===== src/rtl/nvr_host_if.sv =====
// -----------------------------------------------------------------------------
// nvr_host_if
// Request/response channel between the core's NVR port (master) and the
// nvr_host_ctrl access controller (slave).
//
// Handshake: a command transfers on a rising clk edge where req_valid and
// req_ready are both high. The master holds req_op/req_addr/req_wdata stable
// while req_valid is high. The slave never accepts a new command until the
// previous one has produced its single-cycle rsp_valid strobe. rsp_rdata and
// rsp_err are meaningful only in the cycle rsp_valid is high.
//
// Signals:
//   req_valid  master->slave  command valid
//   req_ready  slave->master  controller can accept a command
//   req_op     master->slave  00 read, 01 write, 10 store, 11 recall
//   req_addr   master->slave  word address (read/write)
//   req_wdata  master->slave  write data (write)
//   rsp_valid  slave->master  one-cycle completion strobe
//   rsp_rdata  slave->master  read data (reads), else 0
//   rsp_err    slave->master  RDY timeout flag
// -----------------------------------------------------------------------------
interface nvr_host_if #(
   parameter int ADDR_W = 7,
   parameter int DATA_W = 32
);
   logic              req_valid;
   logic              req_ready;
   logic [1:0]        req_op;
   logic [ADDR_W-1:0] req_addr;
   logic [DATA_W-1:0] req_wdata;
   logic              rsp_valid;
   logic [DATA_W-1:0] rsp_rdata;
   logic              rsp_err;

   modport master (
      output req_valid, req_op, req_addr, req_wdata,
      input  req_ready, rsp_valid, rsp_rdata, rsp_err
   );

   modport slave (
      input  req_valid, req_op, req_addr, req_wdata,
      output req_ready, rsp_valid, rsp_rdata, rsp_err
   );
endinterface


===== src/rtl/nvr_host_ctrl.sv =====
// -----------------------------------------------------------------------------
// nvr_host_ctrl
// Host-side access controller for the 128x32 non-volatile RAM macro.
// Accepts read/write/store/recall commands on the req channel, drives the
// macro pins through SETUP -> STROBE -> HOLD -> WAIT and returns a one-cycle
// response carrying read data or a RDY timeout error.
//
// Ports:
//   clk, rst_n     system clock, asynchronous active-low reset
//   req            nvr_host_if slave modport (request/response channel)
//   nvr_a/nvr_din  macro address / write data (held between commands)
//   nvr_ce/we/hs/hr macro chip enable, write enable, store, recall
//   nvr_dout       macro read data
//   nvr_rdy        macro ready, asynchronous to clk
//   dbg_state_o    current FSM state encoding
// -----------------------------------------------------------------------------
module nvr_host_ctrl #(
   parameter int ADDR_W     = 7,
   parameter int DATA_W     = 32,
   parameter int STROBE_CYC = 2,
   parameter int TIMEOUT    = 4096
) (
   input  logic              clk,
   input  logic              rst_n,
   nvr_host_if.slave         req,
   output logic [ADDR_W-1:0] nvr_a,
   output logic [DATA_W-1:0] nvr_din,
   output logic              nvr_ce,
   output logic              nvr_we,
   output logic              nvr_hs,
   output logic              nvr_hr,
   input  logic [DATA_W-1:0] nvr_dout,
   input  logic              nvr_rdy,
   output logic [2:0]        dbg_state_o
);

   typedef enum logic [2:0] {
      S_INIT   = 3'd0,
      S_IDLE   = 3'd1,
      S_SETUP  = 3'd2,
      S_STROBE = 3'd3,
      S_HOLD   = 3'd4,
      S_WAIT   = 3'd5,
      S_RESP   = 3'd6
   } state_t;

   localparam logic [1:0] OP_READ   = 2'b00;
   localparam logic [1:0] OP_WRITE  = 2'b01;
   localparam logic [1:0] OP_STORE  = 2'b10;
   localparam logic [1:0] OP_RECALL = 2'b11;

   // One counter serves the strobe width, the hold window and the RDY
   // timeout; it restarts on STROBE entry and saturates.
   localparam int CNT_MAX = (TIMEOUT > STROBE_CYC + 1) ? TIMEOUT : STROBE_CYC + 1;
   localparam int CNT_W   = $clog2(CNT_MAX + 1);
   localparam logic [CNT_W-1:0] CNT_SAT   = CNT_W'(CNT_MAX);
   localparam logic [CNT_W-1:0] CNT_TO    = CNT_W'(TIMEOUT);
   localparam logic [CNT_W-1:0] STB_LAST  = CNT_W'(STROBE_CYC - 1);
   localparam logic [CNT_W-1:0] HOLD_LAST = CNT_W'(STROBE_CYC + 1);

   state_t            state_q, state_d;
   logic [CNT_W-1:0]  cnt_q, cnt_d;
   logic [1:0]        op_q, op_d;
   logic [ADDR_W-1:0] a_q, a_d;
   logic [DATA_W-1:0] din_q, din_d;
   logic [DATA_W-1:0] rdata_q, rdata_d;
   logic              err_q, err_d;
   logic              init_err_q, init_err_d;
   logic              rdy_s1_q, rdy_s_q;

   // State register, synchronizer and datapath registers
   always_ff @(posedge clk or negedge rst_n) begin
      if (!rst_n) begin
         state_q    <= S_INIT;
         cnt_q      <= '0;
         op_q       <= OP_READ;
         a_q        <= '0;
         din_q      <= '0;
         rdata_q    <= '0;
         err_q      <= 1'b0;
         init_err_q <= 1'b0;
         rdy_s1_q   <= 1'b0;
         rdy_s_q    <= 1'b0;
      end else begin
         state_q    <= state_d;
         cnt_q      <= cnt_d;
         op_q       <= op_d;
         a_q        <= a_d;
         din_q      <= din_d;
         rdata_q    <= rdata_d;
         err_q      <= err_d;
         init_err_q <= init_err_d;
         rdy_s1_q   <= nvr_rdy;
         rdy_s_q    <= rdy_s1_q;
      end
   end

   // Next-state logic
   always_comb begin
      state_d    = state_q;
      cnt_d      = (cnt_q < CNT_SAT) ? cnt_q + 1'b1 : cnt_q;
      op_d       = op_q;
      a_d        = a_q;
      din_d      = din_q;
      rdata_d    = rdata_q;
      err_d      = err_q;
      init_err_d = init_err_q;
      case (state_q)
         S_INIT: begin
            if (rdy_s_q) begin
               state_d = S_IDLE;
            end else if (cnt_q >= CNT_TO) begin
               state_d    = S_IDLE;
               init_err_d = 1'b1;
            end
         end
         S_IDLE: begin
            if (req.req_valid) begin
               state_d = S_SETUP;
               op_d    = req.req_op;
               // Store/recall act on the whole array; address pins parked at 0.
               a_d     = req.req_op[1] ? '0 : req.req_addr;
               din_d   = req.req_wdata;
               err_d   = 1'b0;
            end
         end
         S_SETUP: begin
            state_d = S_STROBE;
            cnt_d   = '0;
         end
         S_STROBE: begin
            if (cnt_q >= STB_LAST) state_d = S_HOLD;
         end
         S_HOLD: begin
            if (cnt_q >= HOLD_LAST) state_d = S_WAIT;
         end
         S_WAIT: begin
            // A genuine RDY wins over a timeout in the same cycle.
            if (rdy_s_q) begin
               state_d = S_RESP;
               if (op_q == OP_READ) rdata_d = nvr_dout;
            end else if (cnt_q >= CNT_TO) begin
               state_d = S_RESP;
               err_d   = 1'b1;
            end
         end
         S_RESP: begin
            state_d    = S_IDLE;
            init_err_d = 1'b0;
         end
         default: state_d = S_INIT;
      endcase
   end

   // Output decode
   always_comb begin
      req.req_ready = (state_q == S_IDLE);
      req.rsp_valid = (state_q == S_RESP);
      req.rsp_rdata = ((state_q == S_RESP) && (op_q == OP_READ)) ? rdata_q : '0;
      req.rsp_err   = (state_q == S_RESP) && (err_q || init_err_q);
      nvr_ce        = (state_q == S_STROBE) && !op_q[1];
      nvr_we        = (state_q == S_STROBE) && (op_q == OP_WRITE);
      nvr_hs        = (state_q == S_STROBE) && (op_q == OP_STORE);
      nvr_hr        = (state_q == S_STROBE) && (op_q == OP_RECALL);
      nvr_a         = a_q;
      nvr_din       = din_q;
      dbg_state_o   = state_q;
   end

endmodule

===== src/flat_wrapper.sv =====
// flat-port wrapper written by rule: the top's interface ports become plain ports
module nvr_host_ctrl_flat 
#(
   parameter int ADDR_W     = 7,
   parameter int DATA_W     = 32,
   parameter int STROBE_CYC = 2,
   parameter int TIMEOUT    = 4096
)
  (clk, rst_n, nvr_a, nvr_din, nvr_ce, nvr_we, nvr_hs, nvr_hr, nvr_dout, nvr_rdy, dbg_state_o, req_req_valid, req_req_op, req_req_addr, req_req_wdata, req_req_ready, req_rsp_valid, req_rsp_rdata, req_rsp_err);
  nvr_host_if #(.ADDR_W(ADDR_W), .DATA_W(DATA_W)) req_i ();
  input  logic clk;
  input  logic rst_n;
  output logic [ADDR_W-1:0] nvr_a;
  output logic [DATA_W-1:0] nvr_din;
  output logic nvr_ce;
  output logic nvr_we;
  output logic nvr_hs;
  output logic nvr_hr;
  input  logic [DATA_W-1:0] nvr_dout;
  input  logic nvr_rdy;
  output logic [2:0] dbg_state_o;
  input wire logic [$bits(req_i.req_valid)-1:0] req_req_valid;
  input wire logic [$bits(req_i.req_op)-1:0] req_req_op;
  input wire logic [$bits(req_i.req_addr)-1:0] req_req_addr;
  input wire logic [$bits(req_i.req_wdata)-1:0] req_req_wdata;
  output wire logic [$bits(req_i.req_ready)-1:0] req_req_ready;
  output wire logic [$bits(req_i.rsp_valid)-1:0] req_rsp_valid;
  output wire logic [$bits(req_i.rsp_rdata)-1:0] req_rsp_rdata;
  output wire logic [$bits(req_i.rsp_err)-1:0] req_rsp_err;
  assign req_i.req_valid = req_req_valid;
  assign req_i.req_op = req_req_op;
  assign req_i.req_addr = req_req_addr;
  assign req_i.req_wdata = req_req_wdata;
  assign req_req_ready = req_i.req_ready;
  assign req_rsp_valid = req_i.rsp_valid;
  assign req_rsp_rdata = req_i.rsp_rdata;
  assign req_rsp_err = req_i.rsp_err;
  nvr_host_ctrl #(.ADDR_W(ADDR_W), .DATA_W(DATA_W), .STROBE_CYC(STROBE_CYC), .TIMEOUT(TIMEOUT)) u_core (.clk(clk), .rst_n(rst_n), .req(req_i), .nvr_a(nvr_a), .nvr_din(nvr_din), .nvr_ce(nvr_ce), .nvr_we(nvr_we), .nvr_hs(nvr_hs), .nvr_hr(nvr_hr), .nvr_dout(nvr_dout), .nvr_rdy(nvr_rdy), .dbg_state_o(dbg_state_o));
endmodule

===== config.mk =====
export PLATFORM = asap7
export DESIGN_NAME = nvr_host_ctrl_flat
export DESIGN_NICKNAME = d
export VERILOG_FILES = /design/src/rtl/nvr_host_if.sv /design/src/rtl/nvr_host_ctrl.sv /design/src/flat_wrapper.sv
export SDC_FILE = /design/constraint.sdc
export NUM_CORES = 1
export LEC_CHECK = 0
export ABC_AREA = 1
export BUFFER_PORTS_ARGS = -buffer_cell BUFx2_ASAP7_75t_R
export CAP_MARGIN = 10
export CORE_UTILIZATION = 54
export CORNER = TC
export DETAILED_ROUTE_END_ITERATION = 10
export PLACE_DENSITY = 0.85
export RECOVER_POWER = 50
export SYNTH_ARGS = -nofsm -noshare
export SYNTH_HDL_FRONTEND = slang
export SYNTH_SLANG_ARGS = --single-unit
export TNS_END_PERCENT = 1

===== constraint.sdc =====
# times in ps, capacitances in fF
create_clock -name clk -period 320 [get_ports clk]
set_input_delay 32 -clock clk [delete_from_list [all_inputs] [get_ports clk]]
set_output_delay 32 -clock clk [all_outputs]
set_load 5 [all_outputs]

[After elaboration in Yosys (flattened, before gate mapping)]
Cells that the tools add are included.
Word-level totals
  bits in registers: 93
  bits of input ports: 77
  output and inout bits: 81
  logic and storage cells: 68
Operators by class
  $add $sub $neg: 1
  magnitude comparators: 4
  equal/unequal tests: 18
  muxes and demuxes: 17
  reductions and logical operators: 18
Operators by type and width (number)
  $mux W32: 1
  $mux W13: 2
  $mux W3: 7
  $pmux W3 S7: 1
  $add A13 B1 Y13 const B: 1
  $ge A13 B1 Y1 const B: 1
  $ge A13 B13 Y1 const B: 1
  $ge A13 B2 Y1 const B: 1
  $lt A13 B13 Y1 const B: 1
  $eq A3 B3 Y1 const B: 3
  $ne A2 B1 Y1 const B: 4
  $mux W7: 1
  $eq A3 B2 Y1 const B: 2
  $logic_and A1 B1 Y1: 6
  $ne A2 B2 Y1 const B: 3
  $ne A3 B1 Y1 const B: 2
  $reduce_and A3 Y1: 2
  $reduce_bool A2 Y1: 3
  $reduce_and A5 Y1: 1
  $eq A2 B2 Y1 const B: 2
  $pmux W1 S2: 2
  $reduce_and A4 Y1: 1
  $eq A3 B1 Y1 const B: 1
  $logic_not A3 Y1: 1
  6 further kinds: 8

[Logic depth before layout (Yosys ltp)]
Gate-level depths: netlist (run 1).
  word-level depth: 4
  mapped depth: 9

[Worst setup path before layout (run 1)]
Ideal clock, no wire load.
  kind: register to output
  start: reg u_core.state_q[2] (netlist: u_core.dbg_state_o[2])
  end: out req_rsp_rdata[0]
  arrival: 250.5 ps
  data required time: 288.0 ps
  path slack: 37.5 ps
  cell stages (with the launch flop): 8
  path through: DFFASRHQNx1 > BUFx3 > INVx4 > AND3x1 > BUFx3 > AND3x4 > BUFx2 > AND2x2
Between the ends
  longest elaborated chain between the ends: 3
RTL lines
  start, declared: line nvr_host_ctrl.sv:61  | state_t state_q, state_d;
  start signal, assigned: line nvr_host_ctrl.sv:85  | state_q <= state_d;
  $eq A3 B3 Y1
  net req_rsp_valid: line flat_wrapper.sv:27  | output wire logic [$bits(req_i.rsp_valid)-1:0] req_rsp_valid;
  $logic_and A1 B1 Y1: line nvr_host_ctrl.sv:159  | req.rsp_rdata = ((state_q == S_RESP) && (op_q == OP_READ)) ? rdata_q : '0;
  $mux W32: line nvr_host_ctrl.sv:159
  end, declared: line flat_wrapper.sv:28  | output wire logic [$bits(req_i.rsp_rdata)-1:0] req_rsp_rdata;
The timed path passes the listed nets, and every way through them passes these cells.

[Final worst setup path (run 1)]
  start: reg u_core.state_q[1] (netlist: u_core.dbg_state_o[1])
  end: out nvr_hr
Between the ends
  longest elaborated chain between the ends: 2
RTL lines
  $eq A3 B2 Y1: line nvr_host_ctrl.sv:164  | nvr_hr = (state_q == S_STROBE) && (op_q == OP_RECALL);
  $logic_and A1 B1 Y1: line nvr_host_ctrl.sv:164
  end, declared: line flat_wrapper.sv:18  | output logic nvr_hr;
No other way between the ends.

==> results.txt, run 1 <==
The run finished with clean final reports. After synthesis, the netlist uses 30 different library cells. For this design the static power due to leakage is 76.6 nW. STA classifies the critical path endpoint as an output pin.

The tools report the post-detailed-route DRC marker count as 0. Setup repair after global routing could not meet its margin everywhere. The total count of max-transition violations in the final report is 0, and the length in cells of the worst reg-to-reg path is 5. The synthesized area is 71.1 µm². The y dimension of the die is 13.5 µm, and the global-route M3 utilization is 0.259.

In this run the remaining antenna-violating nets after routing total 0. The number of synthesized register bits came out at 93. Post-synthesis compound-gate area fraction: 0.138. The overall track demand over capacity in global routing is 0.117. The fraction of post-synthesis cell area in the top cell type by area came out at 0.496.

In this run the worst setup path begins at u_core.dbg_state_o[1]. The floorplan has 42 rows. Final core area utilization: 0.786.

TritonCTS created 9 clock buffers. The logs give 0.516 for the tightest slew margin relative to the limit and 0 ps for the accumulated negative setup slack. The number of global-route vias before repair was 5,874. The setup check on the worst reg-to-reg path leaves a slack of 15 ps. For the warning count from the yosys run, the log shows 1. The maximum buffer depth of the clock tree is 2, and the setup slack after layout is 6.58 ps.

The critical path in this run is classified as reg -> out. Final antenna diode count: 0. The post-synthesis xor/xnor area fraction is 0.00226, and the M2 layer wirelength in the final routing is 519 µm. Setup violation total in the final timing report: 0.

Summed over all instances, the cell type with the most area after synthesis is DFFASRHQNx1. The initial core utilization is 0.548. The wire length per cell came out at 1.72 µm. The worst-path maximum fanout came out at 5.

The number of vias after detailed routing was 5,992; the highest attainable clock frequency was 3190 MHz. In the detailed route, the total length drawn on M3 is 942 µm. Type of element launching the critical path: a register. In this run the worst setup path terminates at nvr_hr. The M2 routing resource usage after global routing was 0.232.

The async set or reset register ratio after synthesis is 1.00, and the layout cell share with drive strength beyond 1 is 0.438. The sequential-to-total area share from yosys stat was 0.496; the port buffer count was 157. The run gives 93 as the sink count of the clock tree. The aggregate global routing overflow is 0, and the boundary pin count is 158. The core footprint is 130 µm². The final critical-path required period was 313 ps; the sum of routed wire length over all layers was 1.75 mm. The endpoint required time on the critical path is 288 ps. For the worst setup path, the data arrival time is 281 ps. The post-DP HPWL is 1.07 mm.

The count of TritonRoute iterations in the first routing pass is 3, and the final hold violation count is 0. The post-synthesis share of cell area spent on full adders, half adders and majority gates was 0. The net count reported at finish is 1,006, and the simple logic cell fraction of the synthesized area is 0.248. After clock tree synthesis, the clock-pin slew on the worst setup and hold paths is 27 ps.

For the pin with the worst max-slew slack, the measured transition is 155 ps. Across the run, the number of max-cap violations was 0. The die is 13.5 µm wide. The run gives 51 as the largest net degree at the start of global routing.

Clock skew: 4.76 ps. The number of H-tree branching levels came out at 3. The startpoint identified for the worst register-to-register timing path is u_core.op_q[1].

The main combinational cell family by area after synthesis was simple AND/OR/NAND/NOR gates. The capture point of the worst reg-to-reg path was u_core.rdata_q[22]. The type of the worst min-delay path is in -> reg. Worst-skew pair later-pin latency: 65 ps. The tools report the source of the worst hold timing path as req_req_op[1].

The worst setup slack after placement is 27.8 ps, and the die footprint is 182 µm². Dividing total power by cell area gives a power density of 16,400 nW/µm². Leaving out fill and tap cells, the most frequent cells in the layout are 285 x BUFx2, 123 x INVx1, 93 x DFFASRHQNx1, 93 x TIEHIx1, 55 x NOR2x1. The average instance in the mapped netlist occupies 0.137 µm². Wire segments on M4 add up to 195 µm in the final route. TritonCTS built the clock tree.

The M4 track demand over resource in global routing is 0.0300. The prevailing post-synth register cell was DFFASRHQNx1. Most congested layer reported by global routing: M3. Routability-driven placement finished with a final weighted congestion of 0.587. After detailed routing, the number of vias per cell comes to 5.89. The area growth from synthesis to layout is 43.5%. The first routing iteration left 77 violations. The most common cell after layout, fill and taps aside was BUFx2.

The tools report the global-route wire length before repair as 2.72 mm. By area the synthesized netlist is led by DFFASRHQNx1 50%, INVx1 7.6%, NOR2x1 6.9%. The run gives 521 as the number of instances in the synthesized netlist.

The tree is rooted in a BUFx4. Ratio of final minimum period to clock period: 0.979. The worst IR drop on VDD came out at 0.00649 V.
[registers in the layout (all words and copies together) (netlist names)]
name / cells
u_core.rdy_s1_q: 1
u_core.op_q: 2
u_core.nvr_din: 32
u_core.err_q: 1
u_core.dbg_state_o: 3
u_core.cnt_q: 13
u_core.rdy_s_q: 1
u_core.rdata_q: 32
u_core.nvr_a: 7
u_core.init_err_q: 1
[through the flow]
| step | instances | total power [mW] | hold WS [ps] | area [µm²] |
|---|---|---|---|---|
| 2_1_floorplan | 613 | 1.24 | 10.8 | 75.1 |
| 3_3_place_gp | 843 | 1.39 | 37.6 | 87.8 |
| 3_5_place_dp | 843 | 1.41 | 37.7 | 87.8 |
| 4_1_cts | 1000 | 1.65 | 0.0515 | 101 |
| 5_1_grt | 1018 | 1.73 | 0.241 | 102 |
| 6_report | 1018 | 1.68 | 4.36 | 102 |
[layer usage]
layer,part of all wire,up-vias
M5,0.053,0
M4,0.11,97
M6,0,0
M2,0.30,3147
M3,0.54,477
M7,0,-
M1,-,2271
[where the power goes]
| part | leakage, nW | switching [mW] | internal (mW) |
|---|---|---|---|
| clock | 2.05 | 0.116 | 0.0811 |
| sequential | 16.4 | 0.0960 | 0.515 |
| combinational | 58.1 | 0.518 | 0.351 |
[layout make-up]
cell class | instances | area [µm²]
Fill cell | 515 | 27.7
Clock buffer | 11 | 1.30
Inverter | 126 | 5.63
Multi-Input combinational cell | 282 | 28.5
Timing Repair Buffer | 324 | 24.5
Tap cell | 84 | 2.45
Sequential cell | 93 | 35.3
Clock inverter | 5 | 0.394
Tie cell | 93 | 4.07
[synth_stat cells, types with 3 or more instances]
cell type	instances
OAI21x1	40
BUFx12f	3
NAND2x1	54
INVx1	123
BUFx6f	3
NOR2x1	56
NAND2x2	11
BUFx4f	3
AO21x1	37
OA21x2	4
BUFx3	4
AND2x2	38
AO22x1	7
DFFASRHQNx1	93
BUFx2	9
NAND3x1	6
AOI21x1	4
AND3x1	11
[logic make-up (layout without fill, tap and decap cells)]
| family | count (synthesis) | count (layout) |
|---|---|---|
| AO/OA/AOI/OAI | 93 | 93 |
| XOR/XNOR | 1 | 1 |
| buffers and inverters | 148 | 466 |
| flip-flops | 93 | 93 |
| other | 1 | 93 |
| AND/OR/NAND/NOR | 185 | 188 |
[what timing repair did]
item	4_1_cts	5_1_grt
endpoints found under the hold margin	111	13
resized for setup	22	10
gates cloned	3	0
pin swaps	1	0
hold buffers	136	13
setup endpoints to repair	36	35
setup buffers	2	5
[critical path: stages (launching register included)]
cell         delay, ps
DFFASRHQNx1         78
BUFx3               36
NOR2x2              18
NAND2x2             16
INVx1               15
AND3x1              25
BUFx2               28
[how the worst min path moves through the flow]
stage	end	slack, ps	cells past startpoint
2_1_floorplan	u_core.cnt_q[0]	11	0
3_3_place_gp	u_core.rdy_s1_q	38	1
3_5_place_dp	u_core.rdy_s1_q	38	1
4_1_cts	u_core.nvr_din[5]	0.05	3
5_1_grt	u_core.nvr_din[1]	0.2	3
6_report	u_core.op_q[1]	4	3
(Power assumes the default switching activity.)
==> run 2, diff against run 1 <==
--- a/config.mk
+++ b/config.mk
@@ -12,5 +12,5 @@
 export CORNER = TC
 export DETAILED_ROUTE_END_ITERATION = 10
-export PLACE_DENSITY = 0.85
+export PLACE_DENSITY = 0.83
 export RECOVER_POWER = 50
 export SYNTH_ARGS = -nofsm -noshare
==> constraint.sdc (replaced) <==
# times in ps, capacitances in fF
create_clock -name clk -period 320 [get_ports clk]
set_input_delay 32 -clock clk [delete_from_list [all_inputs] [get_ports clk]]
set_output_delay 32 -clock clk [all_outputs]
set_load 0.5 [all_outputs]
==> run 2 against run 1 <==
Net effect:
- sequential power is 0.8% lower
- clock-buffer cell count is 2 lower
- critical endpoint is now req_rsp_rdata[25]
- total power is 10% lower
- largest cell class unchanged
- routed wire length is 3.0% lower
- first-iteration DRC count is 86% higher
- setup slack better by 1.2 ps
- combinational power is 19% lower
- fmax is 0.39% higher
- non-clock buffer count is 4 lower
- die area stayed put
==> results.txt, run 2 (synthesized netlist as in run 1, its figures left out) <==
The ratio of final minimum period to clock period came out at 0.976 (was 0.979). For the number of vias after detailed routing, the log shows 5,972 (was 5,992). The standard cell area after detailed placement was 87.8 µm² (about the same). For the clock skew, the log shows 5.12 ps (was 4.76 ps). The worst-path maximum fanout is 8 (was 5), and the global-route wire length before repair is 2.71 mm (was 2.72 mm).

Count of placed standard cells including taps: 842 (was 843). The boundary pin count was 158 (unchanged). The run gives 182 µm² (unchanged) as the die footprint. Final cell area excluding filler cells: 102 µm² (about the same). For the post-detailed-route DRC marker count, the log shows 0 (unchanged).

Worst IR drop on VDD: 0.00502 V (was 0.00649 V). Cell Chain, Critical Path: INVx4 -> AND3x4 -> AND3x4 -> AND2x2 -> BUFx2 (was BUFx3 -> NOR2x2 -> NAND2x2 -> INVx1 -> AND3x1 -> BUFx2). The count of TritonRoute iterations in the first routing pass came out at 3 (unchanged).

Most common cell after layout, fill and taps aside: BUFx2 (unchanged). Core footprint: 130 µm² (unchanged). The final core area utilization was 0.787 (was 0.786); the antenna violation net count after detailed routing was 0 (unchanged).

The wire length per cell came out at 1.67 µm (was 1.72 µm). The number of H-tree branching levels is 3 (unchanged). Most frequent cells in the layout: 311 x BUFx2, 123 x INVx1, 93 x DFFASRHQNx1, 93 x TIEHIx1, 55 x NOR2x1 (was 285 x BUFx2, 123 x INVx1, 93 x DFFASRHQNx1, 93 x TIEHIx1, 55 x NOR2x1).

The net count reported at finish was 1,002 (was 1,006). Y dimension of the die: 13.5 µm (unchanged). The sum of routed wire length over all layers came out at 1.70 mm (was 1.75 mm).

The worst setup slack after placement came out at 48.5 ps (was 27.8 ps). The final hold violation count came out at 0 (unchanged). The clock buffer count from CTS was 9 (unchanged). The clock root buffer is BUFx4 (unchanged).

The aggregate global routing overflow came out at 0 (unchanged). For the sink count of the clock tree, the log shows 93 (unchanged). The via count normalized by instance count is 5.89 (about the same), and the setup slack after layout is 7.80 ps (was 6.58 ps).

Critical-path cell with the highest stage delay: DFFASRHQNx1 (unchanged). The setup violation total in the final timing report is 0 (unchanged), and the highest attainable clock frequency is 3200 MHz (was 3190 MHz). Setup repair after global routing could not meet its margin everywhere. Site row count: 42 (unchanged). The largest stage delay on the critical path works out to 76 ps (was 78 ps).

For the placer's final routability congestion estimate, the log shows 0.561 (was 0.587). Layout cell share with drive strength beyond 1: 0.435 (was 0.438). The post-CTS clock slew at the launch and capture registers of the worst setup and hold paths was 31 ps (was 27 ps); the static leakage power was 74.9 nW (was 76.6 nW). The final-layout worst hold slack is 12.4 ps (was 4.36 ps).

Counting stages on the worst path, the most repeated cell is AND3x4. Accumulated negative setup slack: 0 ps (unchanged). The classification of the worst setup path is reg -> out (unchanged). The number of global-route vias before repair was 5,903 (was 5,874); the horizontal die dimension was 13.5 µm (unchanged). The port buffer count was 157 (unchanged). The fill cell total of the finished layout was 545 (was 515). The type of the worst min-delay path is in -> reg (unchanged).

The post-DP HPWL was 1.09 mm (was 1.07 mm). The power density of the placed cells was 14,800 nW/µm² (was 16,400 nW/µm²); the slew of the pin with the lowest slew margin was 160 ps (was 155 ps). TritonCTS built the clock tree.

The arrival time of the worst setup path is 280 ps (was 281 ps), and the maximum buffer depth of the clock tree is 2 (unchanged). The tools report the type of element launching the critical path as a register (unchanged). The number of max-cap violations was 0 (unchanged). The run finished with clean final reports. For the worst-skew pair later-pin latency, the log shows 67 ps (was 65 ps).

The final critical-path required period was 312 ps (was 313 ps); the initial core utilization was 0.548 (unchanged). The run gives 288 ps (about the same) as the endpoint required time on the critical path. The overall track demand over capacity in global routing is 0.116 (was 0.117), and the initial detailed-routing violation count is 143 (was 77).

The tools report the kind of end point of the critical path as an output pin (unchanged). The power after layout is 1.51 mW (was 1.68 mW). The tools report the post-layout instance count excluding filler cells as 1,014 (was 1,018). The layout-stage area growth over the synthesis result was 43.7% (was 43.5%); the final antenna diode count was 0 (unchanged).

The tightest slew margin relative to the limit was 0.500 (was 0.516). The largest net degree at the start of global routing was 65 (was 51). For the total count of max-transition violations in the final report, the log shows 0 (unchanged).
==> run 2: cell types whose count changed in the layout (fill, tap and decap cells not counted), sizes merged <==
cell,before,now
BUF,335,329
CKINVDC,0,3
INV,131,130
==> run 2: critical path: cells and delay by family (launching register included) <==
| family | cells | cell delay, ps |
|---|---|---|
| AND/OR/NAND/NOR | 3 | 98 |
| flip-flops | 1 | 76 |
| buffers and inverters | 2 | 37 |
==> run 2: where the power goes <==
| part | leakage, nW | total [mW] | internal (mW) | switching [mW] |
|---|---|---|---|---|
| Combinational | 56.3 | 0.699 | 0.335 | 0.363 |
| Sequential | 16.4 | 0.606 | 0.514 | 0.0923 |
| Clock | 2.11 | 0.204 | 0.0674 | 0.136 |
| Total | 74.9 | 1.51 | 0.916 | 0.592 |
==> run 2: timing repair <==
action | in CTS | in global routing
pin swaps | 0 | 2
hold endpoints to repair | 111 | 0
gates cloned | 1 | 2
gates resized for setup | 5 | 3
setup buffers | 2 | 0
setup endpoints to repair | 35 | 35
hold buffers | 151 | 0
==> run 2: cell type report <==
cell class	instances	area [µm²]	area share
tap	84	2.45	0.0240
inverter	126	5.63	0.0551
clock inverter	7	1.44	0.0141
tie	93	4.07	0.0398
timing repair buffer	320	24.0	0.234
multi-input combinational	282	28.5	0.279
clock buffer	9	0.919	0.00899
sequential	93	35.3	0.345
==> run 2: routing by layer <==
layer	up-vias	track usage	routed length, µm
M1	2263	-	-
M2	3161	0.234	526
M3	465	0.253	885
M4	83	0.0406	220
M5	0	0.0397	65
M6	0	0	0
M7	-	0	0
==> run 2: final timing paths <==
check                                 startpoint                 end  slack (ps)  cells past startpoint
max                        u_core.dbg_state_o[2]   req_rsp_rdata[25]           8                      5
min                                  nvr_dout[1]   u_core.rdata_q[1]          12                      5
max reg2reg                u_core.dbg_state_o[2]     u_core.nvr_a[5]          30                      6
min reg2reg                      u_core.rdy_s1_q      u_core.rdy_s_q          43                      1
max in group asynchronous                  rst_n   u_core.rdata_q[1]         235                      4
min in group asynchronous                  rst_n  u_core.nvr_din[27]          24                      4
==> run 3, diff against run 2 <==
- ABC_AREA: 1 -> 0
- CORE_UTILIZATION: 54 -> 53
- PLACE_DENSITY: 0.83 -> 0.82
==> run 3 against run 2 <==
Net effect:
- register-to-register slack is essentially flat
- critical path depth rose by 1
- utilization down 3.1 points
- routed wire length shrank 7.2%
- final cell count is 12% lower
- cell area decreased by 8.5%
- first-iteration DRC count is 31% lower
- hold slack got worse by 7.0 ps
- fmax is 0.70% higher
- combinational power fell by 7.7%
- sequential share of layout area rose by 3.2 points
- critical path type unchanged
- critical endpoint is now req_rsp_rdata[8]
- largest cell class unchanged
- highest routed layer unchanged
==> results.txt, run 3 <==
The distinct cell type count of the synthesized netlist came out at 36 (was 30). The power after layout is 1.46 mW (was 1.51 mW). The tools report the post-DP HPWL as 1.05 mm (was 1.09 mm).

Number of global-route vias before repair: 5,186 (was 5,903). The layout-stage area growth over the synthesis result was 39.6% (was 43.7%). Setup repair after global routing left no endpoint under its margin. The logs give 5.45 ps (was 12.4 ps) for the final-layout worst hold slack and 0 (unchanged) for the number of max-cap violations. The run gives 0.0123 V (was 0.00502 V) as the worst IR drop on VDD. The most common cell after layout, fill and taps aside was BUFx2 (unchanged). The kind of end point of the critical path was an output pin (unchanged).

The power density of the placed cells is 15,600 nW/µm² (was 14,800 nW/µm²). The worst-skew pair later-pin latency is 66 ps (was 67 ps), and the clock buffer count from CTS is 9 (unchanged). For the post-layout instance count excluding filler cells, the log shows 894 (was 1,014).

The logs give 2 (unchanged) for the maximum buffer depth of the clock tree and 158 (unchanged) for the boundary pin count. The global-route wire length before repair is 2.49 mm (was 2.71 mm), and the combinational fraction of design power is 0.443 (was 0.463). The tools report the synthesized area as 67.0 µm² (was 71.1 µm²). For the static leakage power, the log shows 68.9 nW (was 74.9 nW). The site row count was 41 (was 42); the worst-path maximum fanout was 8 (unchanged).

The async set or reset register ratio after synthesis came out at 1.00 (unchanged). The count of TritonRoute iterations in the first routing pass was 4 (was 3). The arrival time of the worst setup path came out at 278 ps (was 280 ps). The most frequent cell on the critical path was BUFx6f (was AND3x4).

The via count normalized by instance count works out to 6.18 (was 5.89). The most frequent cell after synthesis is DFFASRHQNx1 (was INVx1). The overall track demand over capacity in global routing is 0.109 (was 0.116), and the number of H-tree branching levels is 3 (unchanged).

The final antenna diode count was 0 (unchanged); the final hold violation count was 0 (unchanged). Number of synthesized register bits: 93 (unchanged). The tightest slew margin relative to the limit came out at 0.435 (was 0.500). The switching power as a share of total power is 0.349 (was 0.392), and the initial detailed-routing violation count is 98 (was 143). The count of placed standard cells including taps is 765 (was 842). The run gives 47.9 ps (was 48.5 ps) as the worst setup slack after placement.

The clock root buffer was BUFx4 (unchanged). Dominant cells by area after synthesis: DFFASRHQNx1 53%, NOR2x1 8.9%, AO21x1 8.2% (was DFFASRHQNx1 50%, INVx1 7.6%, NOR2x1 6.9%). The logs give 4.18 ps (was 5.12 ps) for the clock skew and 0.947 mW (was 0.916 mW) for the internal power.

The post-CTS clock slew at the launch and capture registers of the worst setup and hold paths was 27 ps (was 31 ps). The run gives 82.9 µm² (was 87.8 µm²) as the standard cell area after detailed placement. The setup slack after layout is 9.97 ps (was 7.80 ps), and the number of instances in the synthesized netlist is 450 (was 521). The tools report the largest net degree at the start of global routing as 65 (unchanged). The antenna violation net count after detailed routing came out at 0 (unchanged). The ratio of final minimum period to clock period was 0.969 (was 0.976). The total count of max-transition violations in the final report was 0 (unchanged); the core footprint was 124 µm² (was 130 µm²).

For the accumulated negative setup slack, the log shows 0 ps (unchanged). The placer's final routability congestion estimate was 0.541 (was 0.561). The cell type with the highest aggregate area in the netlist is DFFASRHQNx1 (unchanged). Port buffer count: 157 (unchanged). The slew of the pin with the lowest slew margin came out at 181 ps (was 160 ps). For the aggregate global routing overflow, the log shows 0 (unchanged).

The tools report the sink count of the clock tree as 93 (unchanged). The tools report the warning count from the yosys run as 1 (unchanged). The run gives 0.149 (was 0.135) as the part of the total power dissipated in the clock network. The run gives 558 (was 545) as the fill cell total of the finished layout.

For the net count reported at finish, the log shows 884 (was 1,002). The logs give 0 (unchanged) for the setup violation total in the final timing report and 0.408 (was 0.402) for the sequential share of power. The wire length per cell was 1.76 µm (was 1.67 µm); the final cell area excluding filler cells was 93.5 µm² (was 102 µm²). The type of the worst min-delay path was in -> reg (unchanged). The final critical-path required period is 310 ps (was 312 ps). The die footprint came out at 175 µm² (was 182 µm²). The run gives 288 ps (about the same) as the endpoint required time on the critical path. The classification of the worst setup path is reg -> out (unchanged). The layout cell share with drive strength beyond 1 works out to 0.468 (was 0.435).

The sum of routed wire length over all layers was 1.57 mm (was 1.70 mm). The critical-path cell with the highest stage delay is DFFASRHQNx1 (unchanged). Cell Chain, Critical Path: BUFx6f -> AND3x4 -> NAND2x2 -> BUFx6f -> NOR2x1 -> BUFx2 (was INVx4 -> AND3x4 -> AND3x4 -> AND2x2 -> BUFx2).

The highest attainable clock frequency is 3230 MHz (was 3200 MHz), and the y dimension of the die is 13.2 µm (was 13.5 µm). For the switching power, the log shows 0.509 mW (was 0.592 mW). The type of element launching the critical path is a register (unchanged). The logs give 0.541 (was 0.548) for the initial core utilization and 0.526 (was 0.496) for the sequential-to-total area share from yosys stat. The run finished with clean final reports. The average cell area after synthesis was 0.149 µm² (was 0.137 µm²). The prevailing post-synth register cell is DFFASRHQNx1 (unchanged).

Commonest cells post-synth: 93 x DFFASRHQNx1, 68 x NOR2x1, 63 x AO21x1 (was 123 x INVx1, 93 x DFFASRHQNx1, 56 x NOR2x1). TritonCTS built the clock tree. Horizontal die dimension: 13.2 µm (was 13.5 µm). The largest stage delay on the critical path came out at 68 ps (was 76 ps). The fraction of post-synthesis cell area in the top cell type by area was 0.526 (was 0.496); the number of vias after detailed routing was 5,523 (was 5,972).

Most frequent cells in the layout: 267 x BUFx2, 93 x DFFASRHQNx1, 93 x TIEHIx1, 68 x NOR2x1, 63 x AO21x1 (was 311 x BUFx2, 123 x INVx1, 93 x DFFASRHQNx1, 93 x TIEHIx1, 55 x NOR2x1). The final core area utilization was 0.756 (was 0.787); the post-detailed-route DRC marker count was 0 (unchanged).
run 3: cell count changes in the layout (fill, tap and decap cells not counted), sizes merged, moves of 3 or more:
cell     previous run  this run
OAI21              40         3
NAND3               6         3
AND5                0         5
NOR2               57        68
AND4                0         5
OA21                4         7
NAND2              65        11
AO21               37        77
BUF               329       296
INV               130        59
OR3                 2         7
AO22                7         0
CKINVDC             3         0
OR4                 1         8
run 3: repair_timing:
action	4_1_cts	5_1_grt
setup buffers	1	2
pin swaps	0	1
gates resized for setup	8	7
endpoints found under the hold margin	119	14
endpoints found under the setup margin	31	32
cloned	1	2
hold buffers	93	14
run 3: cell type report:
class | count | area (µm²) | area share
Clock buffer | 13 | 1.60 | 0.0172
Clock inverter | 3 | 0.292 | 0.00312
Inverter | 56 | 2.55 | 0.0273
Multi-Input combinational cell | 271 | 26.0 | 0.278
Sequential cell | 93 | 35.3 | 0.377
Tap cell | 82 | 2.39 | 0.0256
Tie cell | 93 | 4.07 | 0.0435
Timing Repair Buffer | 283 | 21.4 | 0.229
run 3: worst paths after layout:
kind,startpoint,to,slack [ps],cells after the start
min in group asynchronous,rst_n,u_core.nvr_din[15],23,3
setup reg to reg,u_core.dbg_state_o[2],u_core.rdata_q[25],29,6
setup / recovery,u_core.dbg_state_o[0],req_rsp_rdata[8],10,6
max in group asynchronous,rst_n,u_core.init_err_q,149,4
hold / removal,nvr_dout[1],u_core.rdata_q[1],5,3
hold reg to reg,u_core.rdy_s1_q,u_core.rdy_s_q,47,1
run 3: worst max-delay path: cells and delay by family, from the launching register on:
kind	cells	cell delay (ps)
AND/OR/NAND/NOR	3	63
buffers and inverters	3	78
flip-flops	1	68
run 3: per-layer routing:
layer,vias to the layer above,wire (µm),GRT usage
M3,444,787,0.215
M7,-,0,0
M6,0,0,0
M1,2069,-,-
M5,0,108,0.0536
M4,119,175,0.0378
M2,2891,503,0.236
run 3: cells by family (layout without fill, tap and decap cells):
family	count (synthesis)	in the layout	synth area share
DFF	93	93	0.526
AOI/OAI and AO/OA	98	98	0.145
other	1	93	0.000653
buffers and inverters	85	355	0.0881
xor gates and xnor gates	3	3	0.00718
and+or+nand+nor	170	170	0.233
run 3: power groups by stage:
stage	sequential (mW)	clock [mW]	combinational (mW)
CTS	0.593	0.219	0.629
finish	0.594	0.217	0.645
floorplan	0.589	0	0.476
global route	0.601	0.229	0.678
global placement	0.599	0	0.589
detailed placement	0.602	0	0.600
